The PDK used here is IHP SG13G2 with a modified .lib file: the timing, capacitance and power values were changed, while the .lef, .gds and wire RC files are unchanged. All results below are for the modified .lib, and differ from what the original PDK gives.

**src/rtl/jp_scan_if.sv**
```systemverilog
// rtl/jp_scan_if.sv - NES joypad scanner with $4016/$4017 strobe/shift CPU register interface
// Polls both pads on a shared latch/clock pair and serves the CPU's serial read protocol.
module jp_scan_if #(
  parameter int CLK_DIV    = 150,
  parameter int POLL_TICKS = 2778
) (
  input  logic       clk_in,
  input  logic       rst_in,
  input  logic       jp_data1,
  input  logic       jp_data2,
  output logic       jp_clk,
  output logic       jp_latch,
  input  logic       cpu_wr,
  input  logic       cpu_rd,
  input  logic       cpu_sel,
  input  logic       cpu_din,
  output logic [7:0] cpu_dout,
  output logic [7:0] btn1,
  output logic [7:0] btn2,
  output logic       scan_done
);

  localparam int DIV_W  = $clog2(CLK_DIV);
  localparam int POLL_W = $clog2(POLL_TICKS + 1);
  localparam logic [DIV_W-1:0]  DIV_LAST  = DIV_W'(CLK_DIV - 1);
  localparam logic [POLL_W-1:0] POLL_LAST = POLL_W'(POLL_TICKS - 1);

  typedef enum logic [1:0] {
    S_IDLE,
    S_LATCH,
    S_BIT_LO,
    S_BIT_HI
  } state_t;

  logic [DIV_W-1:0]  div_q, div_d;
  logic              tick;
  state_t            state_q;
  logic [POLL_W-1:0] poll_q;
  logic              phase_q;
  logic [2:0]        idx_q;
  logic [2:0]        idx_nxt;
  logic [7:0]        cap1_q, cap2_q;
  logic [7:0]        btn1_q, btn2_q;
  logic              jp_latch_q, jp_clk_q, scan_done_q;
  logic              strobe_q;
  logic [7:0]        sh1_q, sh2_q;
  logic [7:0]        cpu_dout_q;
  logic              rd_en;

  always_comb begin
    tick    = (div_q == DIV_LAST);
    div_d   = tick ? '0 : div_q + DIV_W'(1);
    idx_nxt = idx_q + 3'd1;
    rd_en   = cpu_rd && !cpu_wr;
  end

  always_ff @(posedge clk_in) begin
    if (rst_in) begin
      div_q <= '0;
    end else begin
      div_q <= div_d;
    end
  end

  // Each pad bit is captured on the edge that enters BIT_LO, i.e. after the
  // previous rising jp_clk has shifted the next button onto the data line.
  always_ff @(posedge clk_in) begin
    if (rst_in) begin
      state_q     <= S_IDLE;
      poll_q      <= '0;
      phase_q     <= 1'b0;
      idx_q       <= 3'd0;
      cap1_q      <= 8'h00;
      cap2_q      <= 8'h00;
      btn1_q      <= 8'h00;
      btn2_q      <= 8'h00;
      jp_latch_q  <= 1'b0;
      jp_clk_q    <= 1'b1;
      scan_done_q <= 1'b0;
    end else begin
      scan_done_q <= 1'b0;
      if (tick) begin
        case (state_q)
          S_IDLE: begin
            if (poll_q == POLL_LAST) begin
              poll_q     <= '0;
              phase_q    <= 1'b0;
              jp_latch_q <= 1'b1;
              state_q    <= S_LATCH;
            end else begin
              poll_q <= poll_q + POLL_W'(1);
            end
          end
          S_LATCH: begin
            if (phase_q) begin
              phase_q    <= 1'b0;
              idx_q      <= 3'd0;
              cap1_q[0]  <= ~jp_data1;
              cap2_q[0]  <= ~jp_data2;
              jp_latch_q <= 1'b0;
              jp_clk_q   <= 1'b0;
              state_q    <= S_BIT_LO;
            end else begin
              phase_q <= 1'b1;
            end
          end
          S_BIT_LO: begin
            jp_clk_q <= 1'b1;
            state_q  <= S_BIT_HI;
          end
          S_BIT_HI: begin
            if (idx_q == 3'd7) begin
              btn1_q      <= cap1_q;
              btn2_q      <= cap2_q;
              scan_done_q <= 1'b1;
              poll_q      <= '0;
              state_q     <= S_IDLE;
            end else begin
              idx_q           <= idx_nxt;
              cap1_q[idx_nxt] <= ~jp_data1;
              cap2_q[idx_nxt] <= ~jp_data2;
              jp_clk_q        <= 1'b0;
              state_q         <= S_BIT_LO;
            end
          end
          default: begin
            state_q <= S_IDLE;
          end
        endcase
      end
    end
  end

  // A write in the same cycle as a read wins; the read is dropped entirely.
  always_ff @(posedge clk_in) begin
    if (rst_in) begin
      strobe_q   <= 1'b0;
      sh1_q      <= 8'h00;
      sh2_q      <= 8'h00;
      cpu_dout_q <= 8'h00;
    end else begin
      if (cpu_wr) begin
        strobe_q <= cpu_din;
      end
      if (strobe_q) begin
        sh1_q <= btn1_q;
        sh2_q <= btn2_q;
      end else if (rd_en) begin
        if (cpu_sel) begin
          sh2_q <= {1'b1, sh2_q[7:1]};
        end else begin
          sh1_q <= {1'b1, sh1_q[7:1]};
        end
      end
      if (rd_en) begin
        cpu_dout_q <= {7'b0100000, cpu_sel ? sh2_q[0] : sh1_q[0]};
      end
    end
  end

  assign jp_clk    = jp_clk_q;
  assign jp_latch  = jp_latch_q;
  assign btn1      = btn1_q;
  assign btn2      = btn2_q;
  assign scan_done = scan_done_q;
  assign cpu_dout  = cpu_dout_q;

endmodule
```
**config.mk**
```make
export PLATFORM = ihp-sg13g2
export DESIGN_NAME = jp_scan_if
export DESIGN_NICKNAME = d
export VERILOG_FILES = /design/src/rtl/jp_scan_if.sv
export SDC_FILE = /design/constraint.sdc
export NUM_CORES = 1
export LEC_CHECK = 0
export BUFFER_PORTS_ARGS = -buffer_cell sg13g2_buf_2
export CAP_MARGIN = 5
export CORE_UTILIZATION = 40
export DETAILED_ROUTE_END_ITERATION = 10
export HOLD_SLACK_MARGIN = 0.1
export LIB_FILES = /design/modified/sg13g2_stdcell_typ_1p20V_25C.lib
export SLEW_MARGIN = 10
export SYNTH_ARGS = -nofsm -noshare
export SYNTH_HDL_FRONTEND = slang
export SYNTH_SLANG_ARGS = --single-unit
```
**constraint.sdc**
```tcl
create_clock -name clk_in -period 1.8 [get_ports clk_in]
set_input_delay 0.36 -clock clk_in [delete_from_list [all_inputs] [get_ports clk_in]]
set_output_delay 0.36 -clock clk_in [all_outputs]
set_load 0.05 [all_outputs]
```
**ihp-sg13g2_excerpts/config.mk**
```make
# Some lines of ihp-sg13g2/config.mk
# A value set with ?= is a default, which the design's own settings replace.
export DONT_USE_CELLS += \
sg13g2_lgcp_1 \
sg13g2_sighold \
sg13g2_slgcp_1 \
sg13g2_dfrbp_2
export IO_PLACER_V ?= Metal2
export IO_PLACER_H ?= Metal3
export CORE_MARGIN ?= 17.5
export PLACE_DENSITY ?= 0.65
export MIN_ROUTING_LAYER    ?= Metal2
export MAX_ROUTING_LAYER    ?= Metal5
```
**ihp-sg13g2_excerpts/tech.lef**
```lef
# Some lines of ihp-sg13g2/lef/sg13g2_tech.lef
LAYER Metal2
  TYPE ROUTING ;
  DIRECTION VERTICAL ;
  PITCH 0.48 ;
  WIDTH 0.20 ;
END Metal2
LAYER Metal3
  TYPE ROUTING ;
  DIRECTION HORIZONTAL ;
  PITCH 0.42 ;
  WIDTH 0.20 ;
END Metal3
LAYER Metal4
  TYPE ROUTING ;
  DIRECTION VERTICAL ;
  PITCH 0.48 ;
  WIDTH 0.20 ;
END Metal4
LAYER Metal5
  TYPE ROUTING ;
  DIRECTION HORIZONTAL ;
  PITCH 0.42 ;
  WIDTH 0.20 ;
END Metal5
# Some lines of ihp-sg13g2/lef/sg13g2_stdcell.lef
SITE CoreSite
  CLASS CORE ;
  SIZE 0.48 BY 3.78 ;
END CoreSite
```
**ihp-sg13g2_excerpts/setRC.tcl**
```tcl
# Some lines of ihp-sg13g2/setRC.tcl
# Resistance in kohm and capacitance in pF, per um of wire. Final timing uses extracted values instead.
set_layer_rc -layer Metal2 -resistance 2.53519E-03 -capacitance 1.69121E-04
set_layer_rc -layer Metal3 -resistance 1.54329E-03 -capacitance 1.82832E-04
set_layer_rc -layer Metal4 -resistance 6.31424E-04 -capacitance 1.66454E-04
set_layer_rc -layer Metal5 -resistance 6.84051E-04 -capacitance 8.57431E-05
set_wire_rc -signal -resistance 2.07259E-03 -capacitance 1.73072E-04
set_wire_rc -clock -resistance 2.48603E-03 -capacitance 1.44812E-04
```
**ihp-sg13g2_excerpts/modified/cells.lib**
```liberty
/* modified .lib: these are not the original PDK's values */
/* An excerpt, not the whole library; the values are the modified ones that the flow read. It holds,
   for a selection of cell families, the type with the most instances after synthesis of run 1. It
   also covers part of the worst setup path after synthesis of run 1. Delay tables are given for
   some arcs of that path, cut to the rows and columns near its slews and loads. Further tables are
   examples, with their first few index points only. Other cells, attributes and tables are omitted.
   */
/* /design/modified/sg13g2_stdcell_typ_1p20V_25C.lib (modified) */
library (sg13g2_stdcell_typ_1p20V_25C) {
  delay_model : table_lookup;
  capacitive_load_unit (1,pf);
  leakage_power_unit : "1pW";
  time_unit : "1ns";
  voltage_unit : "1V";
  nom_voltage : 1.2;
  power_lut_template (POWER_7x7ds1) {
    variable_1 : input_transition_time;
    variable_2 : total_output_net_capacitance;
  }
  lu_table_template (TIMING_DELAY_7x7ds1) {
    variable_1 : input_net_transition;
    variable_2 : total_output_net_capacitance;
  }
  power_lut_template (passive_POWER_7x1ds1) {
    variable_1 : input_transition_time;
  }
  cell (sg13g2_a21oi_1) {
    area : 9.072;
    cell_leakage_power : 159.123;
    pin (Y) {
      direction : "output";
      function : "!((A1*A2)+B1)";
    }
    pin (A1) {
      direction : "input";
      capacitance : 0.00253169;
    }
    pin (A2) {
      direction : "input";
      capacitance : 0.00256157;
    }
    pin (B1) {
      direction : "input";
      capacitance : 0.00241776;
    }
  }
  cell (sg13g2_a21oi_2) {
    area : 14.5152;
    pin (Y) {
      direction : "output";
      function : "!((A1*A2)+B1)";
      timing () {
        related_pin : "A1";
        timing_sense : negative_unate;
        timing_type : combinational;
        cell_rise (TIMING_DELAY_7x7ds1) {
          index_1 ("0.0186, 0.0966");
          index_2 ("0.001, 0.0468, 0.078");
          values ( \
            "0.0542153, 0.22672, 0.341633", \
            "0.0854683, 0.267834, 0.38333" \
          );
        }
      }
    }
    pin (A1) {
      direction : "input";
      capacitance : 0.00488295;
    }
    pin (A2) {
      direction : "input";
      capacitance : 0.00510744;
    }
    pin (B1) {
      direction : "input";
      capacitance : 0.00473769;
    }
  }
  cell (sg13g2_and2_1) {
    area : 9.072;
    pin (X) {
      direction : "output";
      function : "(A*B)";
      timing () {
        related_pin : "B";
        timing_sense : positive_unate;
        timing_type : combinational;
        cell_rise (TIMING_DELAY_7x7ds1) {
          index_1 ("0.0186, 0.0966");
          index_2 ("0.001, 0.0234");
          values ( \
            "0.0609434, 0.120148", \
            "0.0875325, 0.147416" \
          );
        }
      }
    }
    pin (A) {
      direction : "input";
      capacitance : 0.0021866;
    }
    pin (B) {
      direction : "input";
      capacitance : 0.00218106;
    }
  }
  cell (sg13g2_and3_1) {
    area : 12.7008;
    cell_leakage_power : 139.329;
    pin (X) {
      direction : "output";
      function : "(A*B*C)";
    }
    pin (A) {
      direction : "input";
      capacitance : 0.00218072;
    }
    pin (B) {
      direction : "input";
      capacitance : 0.00216239;
    }
    pin (C) {
      direction : "input";
      capacitance : 0.00216933;
    }
  }
  cell (sg13g2_and4_2) {
    area : 16.3296;
    pin (X) {
      direction : "output";
      function : "(A*B*C*D)";
      timing () {
        related_pin : "C";
        timing_sense : positive_unate;
        timing_type : combinational;
        cell_rise (TIMING_DELAY_7x7ds1) {
          index_1 ("0.0186, 0.0966");
          index_2 ("0.001, 0.0468");
          values ( \
            "0.141128, 0.226017", \
            "0.166069, 0.251584" \
          );
        }
      }
    }
    pin (A) {
      direction : "input";
      capacitance : 0.00204136;
    }
    pin (B) {
      direction : "input";
      capacitance : 0.00214362;
    }
    pin (C) {
      direction : "input";
      capacitance : 0.00214174;
    }
    pin (D) {
      direction : "input";
      capacitance : 0.00214751;
    }
  }
  cell (sg13g2_buf_1) {
    area : 7.2576;
    cell_leakage_power : 162.166;
    pin (X) {
      direction : "output";
      function : "A";
    }
    pin (A) {
      direction : "input";
      capacitance : 0.00190125;
    }
  }
  cell (sg13g2_buf_8) {
    area : 23.5872;
    pin (X) {
      direction : "output";
      function : "A";
      timing () {
        related_pin : "A";
        timing_sense : positive_unate;
        timing_type : combinational;
        cell_rise (TIMING_DELAY_7x7ds1) {
          index_1 ("0.0186, 0.0966, 0.174");
          index_2 ("0.001, 0.1872");
          values ( \
            "0.0687206, 0.158315", \
            "0.115225, 0.206265", \
            "0.145479, 0.238935" \
          );
        }
      }
    }
    pin (A) {
      direction : "input";
      capacitance : 0.00719526;
    }
  }
  cell (sg13g2_dfrbpq_1) {
    area : 48.9888;
    cell_leakage_power : 490.095;
    pin (Q) {
      direction : "output";
      function : "IQ";
      timing () {
        related_pin : "CLK";
        timing_sense : non_unate;
        timing_type : rising_edge;
        cell_rise (TIMING_DELAY_7x7ds1) {
          index_1 ("0.0186, 0.0966, 0.174");
          index_2 ("0.001, 0.0234, 0.039");
          values ( \
            "0.176633, 0.250358, 0.299305", \
            "0.219088, 0.293463, 0.342541", \
            "0.248094, 0.322332, 0.371398" \
          );
        }
      }
    }
    pin (CLK) {
      direction : "input";
      capacitance : 0.00229883;
      internal_power () {
        rise_power (passive_POWER_7x1ds1) {
          index_1 ("0.0186, 0.0966, 0.174");
          values ( \
            "0.00839557, 0.00810198, 0.00812204" \
          );
        }
      }
    }
    pin (D) {
      direction : "input";
      capacitance : 0.00117828;
    }
    pin (RESET_B) {
      direction : "input";
      capacitance : 0.00422193;
    }
    ff (IQ,IQN) {
      clear : "RESET_B'";
      clocked_on : "CLK";
      next_state : "D";
    }
  }
  cell (sg13g2_inv_1) {
    area : 5.4432;
    cell_leakage_power : 52.9227;
    pin (Y) {
      direction : "output";
      function : "!(A)";
      timing () {
        related_pin : "A";
        timing_sense : negative_unate;
        timing_type : combinational;
        cell_rise (TIMING_DELAY_7x7ds1) {
          index_1 ("0.0186, 0.0966");
          index_2 ("0.001, 0.0234, 0.039");
          values ( \
            "0.0255002, 0.105272, 0.15889", \
            "0.0493934, 0.15795, 0.213704" \
          );
        }
      }
    }
    pin (A) {
      direction : "input";
      capacitance : 0.00278143;
    }
  }
  cell (sg13g2_mux2_1) {
    area : 18.144;
    cell_leakage_power : 302.997;
    pin (X) {
      direction : "output";
      function : "(!S*A0)+(S*A1)";
      timing () {
        related_pin : "A0";
        timing_sense : positive_unate;
        timing_type : combinational;
        cell_rise (TIMING_DELAY_7x7ds1) {
          index_1 ("0.0186, 0.0966, 0.174");
          index_2 ("0.001, 0.0234");
          values ( \
            "0.0878716, 0.166418", \
            "0.127371, 0.206288", \
            "0.154251, 0.234161" \
          );
        }
      }
      internal_power () {
        related_pin : "S";
        rise_power (POWER_7x7ds1) {
          index_1 ("0.0186, 0.0966");
          index_2 ("0.001, 0.0234, 0.039");
          values ( \
            "0.00744295, 0.00775504, 0.00777759", \
            "0.00736805, 0.00766432, 0.00771221" \
          );
        }
      }
    }
    pin (A0) {
      direction : "input";
      capacitance : 0.002002;
    }
    pin (A1) {
      direction : "input";
      capacitance : 0.00207692;
    }
    pin (S) {
      direction : "input";
      capacitance : 0.00363622;
    }
  }
  cell (sg13g2_nand2_1) {
    area : 7.2576;
    cell_leakage_power : 69.8712;
    pin (Y) {
      direction : "output";
      function : "!(A*B)";
      timing () {
        related_pin : "B";
        timing_sense : negative_unate;
        timing_type : combinational;
        cell_fall (TIMING_DELAY_7x7ds1) {
          index_1 ("0.0186, 0.0966");
          index_2 ("0.001, 0.0234");
          values ( \
            "0.0283993, 0.103822", \
            "0.0483525, 0.133699" \
          );
        }
      }
      internal_power () {
        related_pin : "B";
        rise_power (POWER_7x7ds1) {
          index_1 ("0.0186, 0.0966");
          index_2 ("0.001, 0.0234, 0.039");
          values ( \
            "0.00107416, 0.00115541, 0.00114182", \
            "0.000990158, 0.00108045, 0.00108331" \
          );
        }
      }
    }
    pin (A) {
      direction : "input";
      capacitance : 0.00297251;
    }
    pin (B) {
      direction : "input";
      capacitance : 0.00306746;
    }
  }
  cell (sg13g2_nor2_1) {
    area : 7.2576;
    cell_leakage_power : 131.019;
    pin (Y) {
      direction : "output";
      function : "!(A+B)";
      timing () {
        related_pin : "A";
        timing_sense : negative_unate;
        timing_type : combinational;
        cell_rise (TIMING_DELAY_7x7ds1) {
          index_1 ("0.0186, 0.0966");
          index_2 ("0.001, 0.0234");
          values ( \
            "0.0373336, 0.153896", \
            "0.0583934, 0.181596" \
          );
        }
      }
    }
    pin (A) {
      direction : "input";
      capacitance : 0.00234132;
    }
    pin (B) {
      direction : "input";
      capacitance : 0.00224768;
    }
  }
  cell (sg13g2_o21ai_1) {
    area : 9.072;
    cell_leakage_power : 144.37;
    pin (Y) {
      direction : "output";
      function : "!((A1+A2)*B1)";
      timing () {
        related_pin : "A1";
        timing_sense : negative_unate;
        timing_type : combinational;
        cell_rise (TIMING_DELAY_7x7ds1) {
          index_1 ("0.0186, 0.0966");
          index_2 ("0.001, 0.0234");
          values ( \
            "0.0815466, 0.272825", \
            "0.116325, 0.312359" \
          );
        }
      }
    }
    pin (A1) {
      direction : "input";
      capacitance : 0.0028321;
    }
    pin (A2) {
      direction : "input";
      capacitance : 0.0028061;
    }
    pin (B1) {
      direction : "input";
      capacitance : 0.00269609;
    }
  }
  cell (sg13g2_or2_1) {
    area : 9.072;
    cell_leakage_power : 197.619;
    pin (X) {
      direction : "output";
      function : "(A+B)";
      timing () {
        related_pin : "A";
        timing_sense : positive_unate;
        timing_type : combinational;
        cell_rise (TIMING_DELAY_7x7ds1) {
          index_1 ("0.0186, 0.0966, 0.174");
          index_2 ("0.001, 0.0234, 0.039");
          values ( \
            "0.0434024, 0.0942026, 0.127646", \
            "0.0720184, 0.123222, 0.156706", \
            "0.0904727, 0.142345, 0.175798" \
          );
        }
      }
    }
    pin (A) {
      direction : "input";
      capacitance : 0.00249344;
    }
    pin (B) {
      direction : "input";
      capacitance : 0.00232009;
    }
  }
  cell (sg13g2_tiehi) {
    area : 7.2576;
    cell_leakage_power : 62.1307;
    pin (L_HI) {
      direction : "output";
      function : "1";
    }
  }
  cell (sg13g2_xnor2_1) {
    area : 14.5152;
    cell_leakage_power : 307.732;
    pin (Y) {
      direction : "output";
      function : "!(A^B)";
      timing () {
        related_pin : "A";
        timing_sense : non_unate;
        timing_type : combinational;
        cell_rise (TIMING_DELAY_7x7ds1) {
          index_1 ("0.0186, 0.0966");
          index_2 ("0.001, 0.0234, 0.039");
          values ( \
            "0.0549401, 0.188279, 0.27911", \
            "0.0827572, 0.220769, 0.311968" \
          );
        }
      }
    }
    pin (A) {
      direction : "input";
      capacitance : 0.00590288;
    }
    pin (B) {
      direction : "input";
      capacitance : 0.00534273;
    }
  }
}
```
Results with the modified .lib:
; Word-level counts from Yosys, hierarchy flattened
; Index checks and enable logic that the tools add are counted.
[classes]
n_addsub = 3
n_lt_le_gt_ge = 2
n_eq_ne = 11
muxes = 36
bitwise_logic = 5
n_reduce_logical = 22
[op_table]
columns = cell, count
row1 = $mux 8, 6
row2 = $mux 12, 2
row3 = $pmux 12 s2, 1
row4 = $bwmux 8, 2
row5 = $reduce_and 3->1, 5
row6 = $add 12x1->12 const B, 1
row7 = $eq 12x12->1 const B, 1
row8 = $mux 1, 12
row9 = $reduce_and 4->1, 3
row10 = $reduce_bool 2->1, 5
row11 = $add 8x1->8 const B, 1
row12 = $eq 8x8->1 const B, 1
row13 = $ne 2x2->1 const B, 4
row14 = $pmux 1 s2, 4
row15 = $pmux 2 s4, 1
row16 = $mux 2, 3
row17 = $mux 3, 2
row18 = $pmux 3 s2, 1
row19 = $not 1->1, 5
row20 = $eq 2x2->1 const B, 2
row21 = $lt 3x4->1 const B, 1
row22 = $reduce_and 2->1, 2
row23 = $add 3x1->3 const B, 1
row24 = $demux 1 s3, 1
row25 = other kinds (11), 12
[totals]
ff_bits = 80
out_inout_bits = 27
wordCells = 97

; Logic depth before layout (Yosys ltp)
; Gate-level depths: netlist of run 1.
[depth]
ltp_word = 8
mapped_depth = 9
ltp_nobuf = 5

; Worst setup path after synthesis of run 1
; No wires, ideal clock.
[synth_path]
path_kind = flip-flop to flip-flop
startpoint = register state_q[1]
endpoint = register btn1_q[5], in the netlist btn1[5]
setup_time_ns = 0.147
arrival_ns = 1.009
t_required_ns = 1.653
setup_slack_ns = 0.644
path_stages_with_launch = 10
path_buffers = 4
period_less_slack_ns = 1.156
cell_sequence = dfrbpq_1 -> buf_8 -> and4_2 -> and2_1 -> buf_8 -> and2_1 -> buf_8 -> buf_8 -> nand2_1 -> a21oi_2
[synth_via]
elab_chain_len = 2
[synth_rtl]
columns = item, line
row1 = start: declaration, 37  ; state_t state_q;
row2 = start signal: assignment, 69  ; state_q <= S_IDLE;
row3 = start signal: assignment, 89  ; state_q <= S_LATCH;
row4 = start signal: assignment, 102  ; state_q <= S_BIT_LO;
row5 = $eq 2x2->1, 83  ; case (state_q)
row6 = $reduce_and 3->1 (no line), -
row7 = end signal: assignment, 113  ; btn1_q <= cap1_q;
row8 = end: declaration, 43  ; logic [7:0] btn1_q, btn2_q;
; Every way passes these cells.
; A chain may end at the register's enable or synchronous reset.

; Worst setup path in the final report of run 1
[layout_path]
startpoint = register div_q[2]
endpoint = register state_q[0]
[layout_via]
elab_chain_len = 2
[layout_rtl]
columns = item, line
row1 = start: declaration, 35  ; logic [DIV_W-1:0] div_q, div_d;
row2 = start signal: assignment, 61  ; div_q <= div_d;
row3 = $eq 8x8->1, 51  ; tick = (div_q == DIV_LAST);
row4 = $reduce_and 3->1 (no line), -
; Every way passes these cells.

; Use of the excerpt's cells after synthesis of run 1
[synth_cells_by_type]
columns = cell, count, total_area_um2
row1 = dfrbpq_1, 80, 3919.1
row2 = nand2_1, 57, 413.7
row3 = nor2_1, 51, 370.1
row4 = o21ai_1, 30, 272.2
row5 = a21oi_1, 29, 263.1
row6 = mux2_1, 23, 417.3
row7 = inv_1, 20, 108.9
row8 = buf_1, 19, 137.9
row9 = or2_1, 10, 90.7
row10 = buf_8, 9, 212.3
row11 = a21oi_2, 9, 130.6
row12 = xnor2_1, 6, 87.1
row13 = and3_1, 3, 38.1
row14 = and2_1, 3, 27.2
row15 = and4_2, 1, 16.3
row16 = tiehi, 1, 7.3
row17 = types not in the excerpt (18), 92, 983.4
row18 = all cells, 443, 7495.3

; Worst setup path after synthesis of run 1, arc by arc
; No wires, ideal clock.
[synth_launch]
path_kind = flip-flop to flip-flop
launch_clock_arrival_ns = 0.0000
[synth_path_arcs]
columns = cell, arc, edge_in_out, input_transition_ns, fanout, output_load_pF, arc_delay_ns
row1 = dfrbpq_1, CLK->Q, rise->rise, 0.0000, 1, 0.0073, 0.1872
row2 = buf_8, A->X, rise->rise, 0.0468, 9, 0.0240, 0.0966
row3 = and4_2, C->X, rise->rise, 0.0329, 4, 0.0122, 0.1664
row4 = and2_1, B->X, rise->rise, 0.0518, 1, 0.0073, 0.0890
row5 = buf_8, A->X, rise->rise, 0.0382, 5, 0.0180, 0.0886
row6 = and2_1, B->X, rise->rise, 0.0289, 1, 0.0073, 0.0812
row7 = buf_8, A->X, rise->rise, 0.0379, 10, 0.0360, 0.0972
row8 = buf_8, A->X, rise->rise, 0.0395, 10, 0.0293, 0.0948
row9 = nand2_1, B->Y, rise->fall, 0.0356, 1, 0.0049, 0.0464
row10 = a21oi_2, A1->Y, fall->rise, 0.0358, 1, 0.0012, 0.0618
[synth_capture]
arrival_ns = 1.0093
t_required_ns = 1.6529
setup_slack_ns = 0.6436

Results with the modified .lib:
==> flow_metrics.py, run 1 <==
metrics = {
    "floorplan": {
        "die_y_um": 172,
        "fp-row-count": 35,
        "initial_core_util_pct": 41.6,
        "dieWidth_um": 172,
        "io_pins": 35,
        "core_sq_um": 18000,
        "die-area_sq_um": 29500,
        "taps": 0,
    },
    "layout": {
        "syn_to_final_growth_pct": 14.8,
        "layout_common_cells": "dfrbpq_1 (80), tiehi (80), nand2_1 (57)",
        "fillers": 1071,
        "layout.nets": 583,
        "drive_gt1_share_pct": 10.3,
        "antennaDiodeCount": 0,
        "regArea_sq_um": 3920,
        "multi_input_area_sq_um": 3080,
        "final_cells": 573,
    },
    "timing": {
        "fin_setup_tns_ps": 0,
        "final_hold_viol_count": 0,
        "finalCriticalPeriod_ps": 1500,
        "relSlewSlack_pct": 84.8,
        "rsz0062_at_grt": "false",
        "drv_slew": 0,
        "max_slew.worst_pin.slew_ps": 382,
        "finalCritPeriodShare_pct": 83.1,
        "drv_fanout": 1,
        "finalSetupViolCount": 0,
        "fin_skew_ps": 4.58,
        "fmax_mhz": 669,
    },
    "cts": {
        "cts_resized": 0,
        "cts_tree": "built",
        "cts_made_buffers": 17,
        "ctsHoldBuffers": 0,
        "cts_sinks": 80,
        "cts_buffer_depth": 2,
        "cts_setup_buffers": 0,
        "htree_levels": 4,
        "insertion_delay_ps": 390,
        "clk_pin_slew_ps": 40,
        "root_buffer": "buf_4",
    },
    "pwr": {
        "p_sw_w": 0.000493,
        "p_clk_share_pct": 27.1,
        "internal_power_w": 0.00223,
        "vdd_drop_max_uv": 6090,
        "p_per_area_nw_per_um2": 316,
        "p_sw_share_pct": 18.1,
        "p_leak_nw": 677,
        "comb_power_share_pct": 4.3,
        "seqPwrFrac_pct": 68.5,
    },
    "grt": {
        "grt_overflow_total": 0,
        "first_global_vias": 3272,
        "grt_use_total_pct": 5.58,
        "grt_max_degree": 17,
        "antenna_found_initial": 0,
        "grt_pass1_wl_um": 19100,
    },
    "synth": {
        "syn_inst": 443,
        "netlist_area_sq_um": 7500,
        "ys_types": 34,
        "ys_ff_latch": 80,
        "synth_seq_area_share_pct": 52.3,
        "syn_avg_cell_area_sq_um": 16.9,
        "ys_warn_count": 1,
    },
    "placed_design": {
        "io_buffers": 28,
        "placedCellCount": 556,
        "place_congestion": 0.468,
        "dp_hpwl_um": 8890,
    },
    "drt": {
        "ant_nets": 0,
        "wl_per_cell_um": 20.2,
        "num_vias": 3174,
        "vias_per_cell": 5.54,
        "routed_wl_um": 11600,
        "drc_errors": 0,
        "firstDrtPassIters": 4,
        "drt_iter0_markers": 124,
    },
    "worst_setup_path": {
        "cp_max_fo": 8,
        "end_kind": "flip-flop",
        "crit_type": "flip-flop to flip-flop",
        "critPathLaunchType": "flip-flop",
        "worstPathRequired_ps": 2020,
        "worstPathArrival_ps": 1720,
    },
    "outcome": {
        "violations": "fanout limit",
        "status": "finished, violations left",
    },
    "flow_run": {
        "drv_cap": 0,
    },
    "worst_hold_path": {
        "hp-class": "input port to flip-flop",
    },
}
[stage by stage]
| stage | setup slack [ps] | util (%) | power (W) | hold slack [ps] | instance area, sq um |
|---|---|---|---|---|---|
| 2_1_floorplan | 644 | - | 0.00197 | 302 | 8100 |
| 3_3_place_gp | 413 | 45.5 | 0.00200 | 307 | 8210 |
| 3_5_place_dp | 343 | 45.5 | 0.00200 | 309 | 8210 |
| 4_1_cts | 319 | 47.7 | 0.00275 | 162 | 8610 |
| 5_1_grt | 184 | 47.7 | 0.00284 | 155 | 8610 |
| 6_report | 304 | 47.7 | 0.00272 | 169 | 8610 |
[power by group through the flow]
stage / logic, W / clock network, W / registers, W
floorplan: 0.0000826 / 0 / 0.00189
global placement: 0.000112 / 0 / 0.00189
detailed placement: 0.000114 / 0 / 0.00189
CTS: 0.000115 / 0.000768 / 0.00186
global route: 0.000135 / 0.000839 / 0.00187
finish: 0.000118 / 0.000738 / 0.00186
[layer usage]
layer / GRT usage (%) / vias to the layer above / wire, um
Metal5: 0 / - / 0
Metal4: 0 / 0 / 175
Metal3: 9.03 / 41 / 5150
Metal2: 13.8 / 1401 / 6240
Metal1: - / 1732 / -
[cell families after synthesis]
kind of cell,synth area share [%]
AO/OA/AOI/OAI,10.2
XOR/XNOR,2.13
buffers and inverters,6.44
flip-flops,52.3
multiplexers,5.57
other,0.194
AND/OR/NAND/NOR,23.2
[final timing paths]
kind	to	depth (start not counted)	slack, ps	start
hold reg to reg	sh1_q[7]$_SDFFE_PP0P_	2	320	btn1[7]$_SDFFE_PP0P_
setup reg to reg	state_q[0]$_SDFFE_PP0P_	6	300	div_q[2]$_SDFF_PP0_
setup / recovery	state_q[0]$_SDFFE_PP0P_	6	300	div_q[2]$_SDFF_PP0_
hold / removal	div_q[0]$_SDFF_PP0_	2	170	rst_in
[state kept, by name, summed over array words and instances, names as in the netlist]
signal     cells
poll_q        12
btn1           8
btn2           8
cap1_q         8
cap2_q         8
div_q          8
sh1_q          8
sh2_q          8
idx_q          3
cpu_dout       2
state_q        2
jp_clk         1
jp_latch       1
phase_q        1
scan_done      1
strobe_q       1
[worst max-delay path, stage by stage (launching register included)]
cell and delay (ps):
dfrbpq_1 240, nor2b_1 130, and4_1 190, buf_1 220, buf_1 240, o21ai_1 100, a221oi_1 200
[area by class of cell]
cell class / count / area share, %
Sequential cell: 80 / 45.5
Multi-Input combinational cell: 311 / 35.8
Inverter: 20 / 1.27
Clock buffer: 17 / 4.55
Timing Repair Buffer: 59 / 5.61
Tie cell: 86 / 7.25
[synthesized netlist by cell type, drive strengths merged]
cell type  instances  area share (%)
a21o               2            0.36
a21oi             38             5.3
a221oi             5            0.97
and2               3            0.36
and3               3            0.51
and4               3            0.61
buf               30             5.0
dfrbpq            80              52
inv               20             1.5
mux2              23             5.6
nand2             58             5.7
nand2b            19             2.3
nand3             12             1.5
nand3b             2            0.34
nand4             14             2.0
nor2              51             4.9
nor2b              6            0.73
nor3               9             1.1
nor4               7             1.0
o21ai             30             3.6
or2               10             1.2
or3                2            0.34
or4                3            0.58
tiehi              1           0.097
tielo              1           0.097
xnor2              6             1.2
xor2               5            0.97
No activity file was read; power rests on OpenSTA's default activity.
==> inputs of run 2 (changes only) <==
Settings changed: ABC_AREA from default to 1.
Clock period 1.8 ns to 1.2 ns, I/O delays scaled along.
Results with the modified .lib:
==> run 2 against run 1 <==
Compared with the run above: the flow still finishes with violations (fanout limit); via count grew 2.5%; sequential share of layout area decreased by 0.33 points; synthesized area down 3.2%; first-iteration DRC count grew 18%; design area up 0.91%; register-to-register slack got worse by 230 ps; die area down 2.6%; sequential cell count did not move; global-route usage rose by 0.41 points; sequential power increased by 48%; utilization rose by 1.1 points.
==> flow_metrics.py, run 2 <==
metrics = {
    "outcome": {
        "status": "finished, violations left",
        "violations": "fanout limit",
    },
    "worst_setup_path": {
        "reg2reg_to": "btn2[6]$_SDFFE_PP0P_",
        "rr_worst_depth": 8,
        "worstPathRequired_ps": 1460,
        "crit_type": "input port to flip-flop",
        "cp_max_fo": 2,
        "ff2ff_setup_slack_ps": 70,
        "end_kind": "flip-flop",
        "critPathLaunchType": "input port",
        "rr_startpoint": "div_q[0]$_SDFF_PP0_",
        "worstPathArrival_ps": 1420,
    },
    "floorplan": {
        "core_sq_um": 17800,
        "fp-row-count": 35,
        "io_pins": 35,
        "initial_core_util_pct": 40.8,
        "dieWidth_um": 170,
        "die_y_um": 170,
        "taps": 0,
        "die-area_sq_um": 28800,
    },
    "worst_hold_path": {
        "hp-class": "input port to flip-flop",
        "hp-start": "rst_in",
        "hold_depth": 3,
        "hold_end": "scan_done$_SDFF_PP0_",
    },
    "drt": {
        "wl_per_cell_um": 18.9,
        "firstDrtPassIters": 4,
        "vias_per_cell": 5.13,
        "routed_wl_um": 12000,
        "ant_nets": 0,
        "drt_iter0_markers": 146,
        "num_vias": 3252,
        "drc_errors": 0,
    },
    "grt": {
        "grt_max_degree": 17,
        "grt_use_total_pct": 5.99,
        "antenna_found_initial": 0,
        "grt_pass1_wl_um": 19900,
        "grt_overflow_total": 0,
        "first_global_vias": 3340,
    },
    "cts": {
        "clk_pin_slew_ps": 40,
        "cts_made_buffers": 17,
        "insertion_delay_ps": 400,
        "htree_levels": 4,
        "root_buffer": "buf_4",
        "cts_buffer_depth": 2,
        "cts_tree": "built",
        "cts_sinks": 80,
    },
    "synth": {
        "synth_seq_area_share_pct": 54.0,
        "ys_warn_count": 1,
        "muxShareOfSynthArea_pct": 0,
        "synth_compound_area_share_pct": 7.40,
        "ys_ff_latch": 80,
        "ys_top_cells_by_count": "nor2_1 (110), dfrbpq_1 (80), nand2_1 (63)",
        "syn_inst": 487,
        "synth_area_leader_cell": "dfrbpq_1",
        "yosysTopAreaCellShare_pct": 54.0,
        "ys_top_cells_by_area": "dfrbpq_1 (54%), nor2_1 (11%), nand2_1 (6.3%), nor3_1 (5.6%), inv_1 (4.1%)",
        "ys_types": 26,
        "yosys_most_used_dff": "dfrbpq_1",
        "synth_most_common_cell": "nor2_1",
        "synth-simple-area-share_pct": 30.6,
        "syn_avg_cell_area_sq_um": 14.9,
        "synth_comb_area_leader": "simple AND/OR/NAND/NOR gates",
        "synthXorXnorAreaFrac_pct": 0,
        "netlist_area_sq_um": 7250,
    },
    "flow_run": {
        "drv_cap": 0,
    },
    "timing": {
        "fin_skew_ps": 9.91,
        "finalCritPeriodShare_pct": 96.9,
        "final_hold_viol_count": 0,
        "setup_slack_ps": 36.9,
        "fmax_mhz": 860,
        "hold_slack_ps": 175,
        "max_slew.worst_pin.slew_ps": 209,
        "drv_fanout": 1,
        "finalCriticalPeriod_ps": 1160,
        "drv_slew": 0,
        "finalSetupViolCount": 0,
        "relSlewSlack_pct": 91.7,
        "rsz0062_at_grt": "true",
    },
    "placed_design": {
        "io_buffers": 28,
        "pre_cts_ws_ps": 44.3,
        "dpl_cell_area_sq_um": 8070,
        "dp_hpwl_um": 9250,
        "place_congestion": 0.461,
    },
    "layout": {
        "syn_to_final_growth_pct": 19.7,
        "layout_common_cells": "nor2_1 (107), tiehi (80), dfrbpq_1 (76)",
        "drive_gt1_share_pct": 13.6,
        "fin_util_pct": 48.8,
        "largest_reg_flops": 12,
        "max_flop_register": "poll_q",
        "final_common_cell": "nor2_1",
        "design_area_sq_um": 8680,
        "antennaDiodeCount": 0,
        "layout.nets": 644,
    },
    "pwr": {
        "vdd_drop_max_uv": 3670,
        "p_leak_nw": 654,
        "finalPower_w": 0.00402,
        "p_per_area_nw_per_um2": 462,
    },
}
-- run 2: through the flow --
step | TNS [ps] | std cells
global route | -19.4 | 634
finish | 0 | 634
CTS | 0 | 626
floorplan | 0 | 571
global placement | 0 | 606
detailed placement | 0 | 606
-- run 2: cells by family after synthesis --
| logic type | after synthesis |
|---|---|
| and+or+nand+nor | 269 |
| DFF | 80 |
| buffers and inverters | 77 |
| AOI/OAI and AO/OA | 59 |
| other | 2 |
-- run 2: metal layers --
metal	GRT usage (%)	up-vias	wire length, um
Metal1	-	1822	-
Metal5	0	-	0
Metal3	9.44	42	5180
Metal4	0	0	129
Metal2	15.1	1388	6700
-- run 2: worst max-delay path by stage --
stage	startpoint	end
after floorplan	idx_q[2]$_SDFFE_PP0P_	btn1[2]$_SDFFE_PP0P_
after global placement	div_q[4]$_SDFF_PP0_	poll_q[5]$_SDFFE_PP0P_
after detailed placement	div_q[0]$_SDFF_PP0_	btn2[6]$_SDFFE_PP0P_
after CTS	div_q[0]$_SDFF_PP0_	btn2[6]$_SDFFE_PP0P_
after global routing	idx_q[1]$_SDFFE_PP0P_	btn2[6]$_SDFFE_PP0P_
final	cpu_wr	strobe_q$_SDFFE_PP0P_
-- run 2: where the power goes --
part	switching [W]	total, W	internal (W)
logic	0.000120	0.000147	0.0000271
registers	0.00000945	0.00276	0.00275
clock network	0.000590	0.00110	0.000513
total	0.000720	0.00402	0.00330
-- run 2: repair_timing --
item	CTS	global route
endpoints found under the setup margin	0	44
resized for setup	0	21
hold endpoints to repair	2	0
hold buffers	3	0
setup buffers	0	8
-- run 2: layout make-up --
| cell class | instances | area [sq um] |
|---|---|---|
| Fill cell | 1077 | 9100 |
| Tie cell | 86 | 624 |
| Sequential cell | 80 | 3930 |
| Timing Repair Buffer | 66 | 628 |
| Inverter | 57 | 316 |
| Clock buffer | 17 | 392 |
| Multi-Input combinational cell | 328 | 2800 |
-- run 2: worst max-delay path, cell delays in order --
cell	delay, ps
dlygate4sd3_1	440
buf_2	100
inv_1	50
nor2_1	40
nor3_1	70
dlygate4sd3_1	480
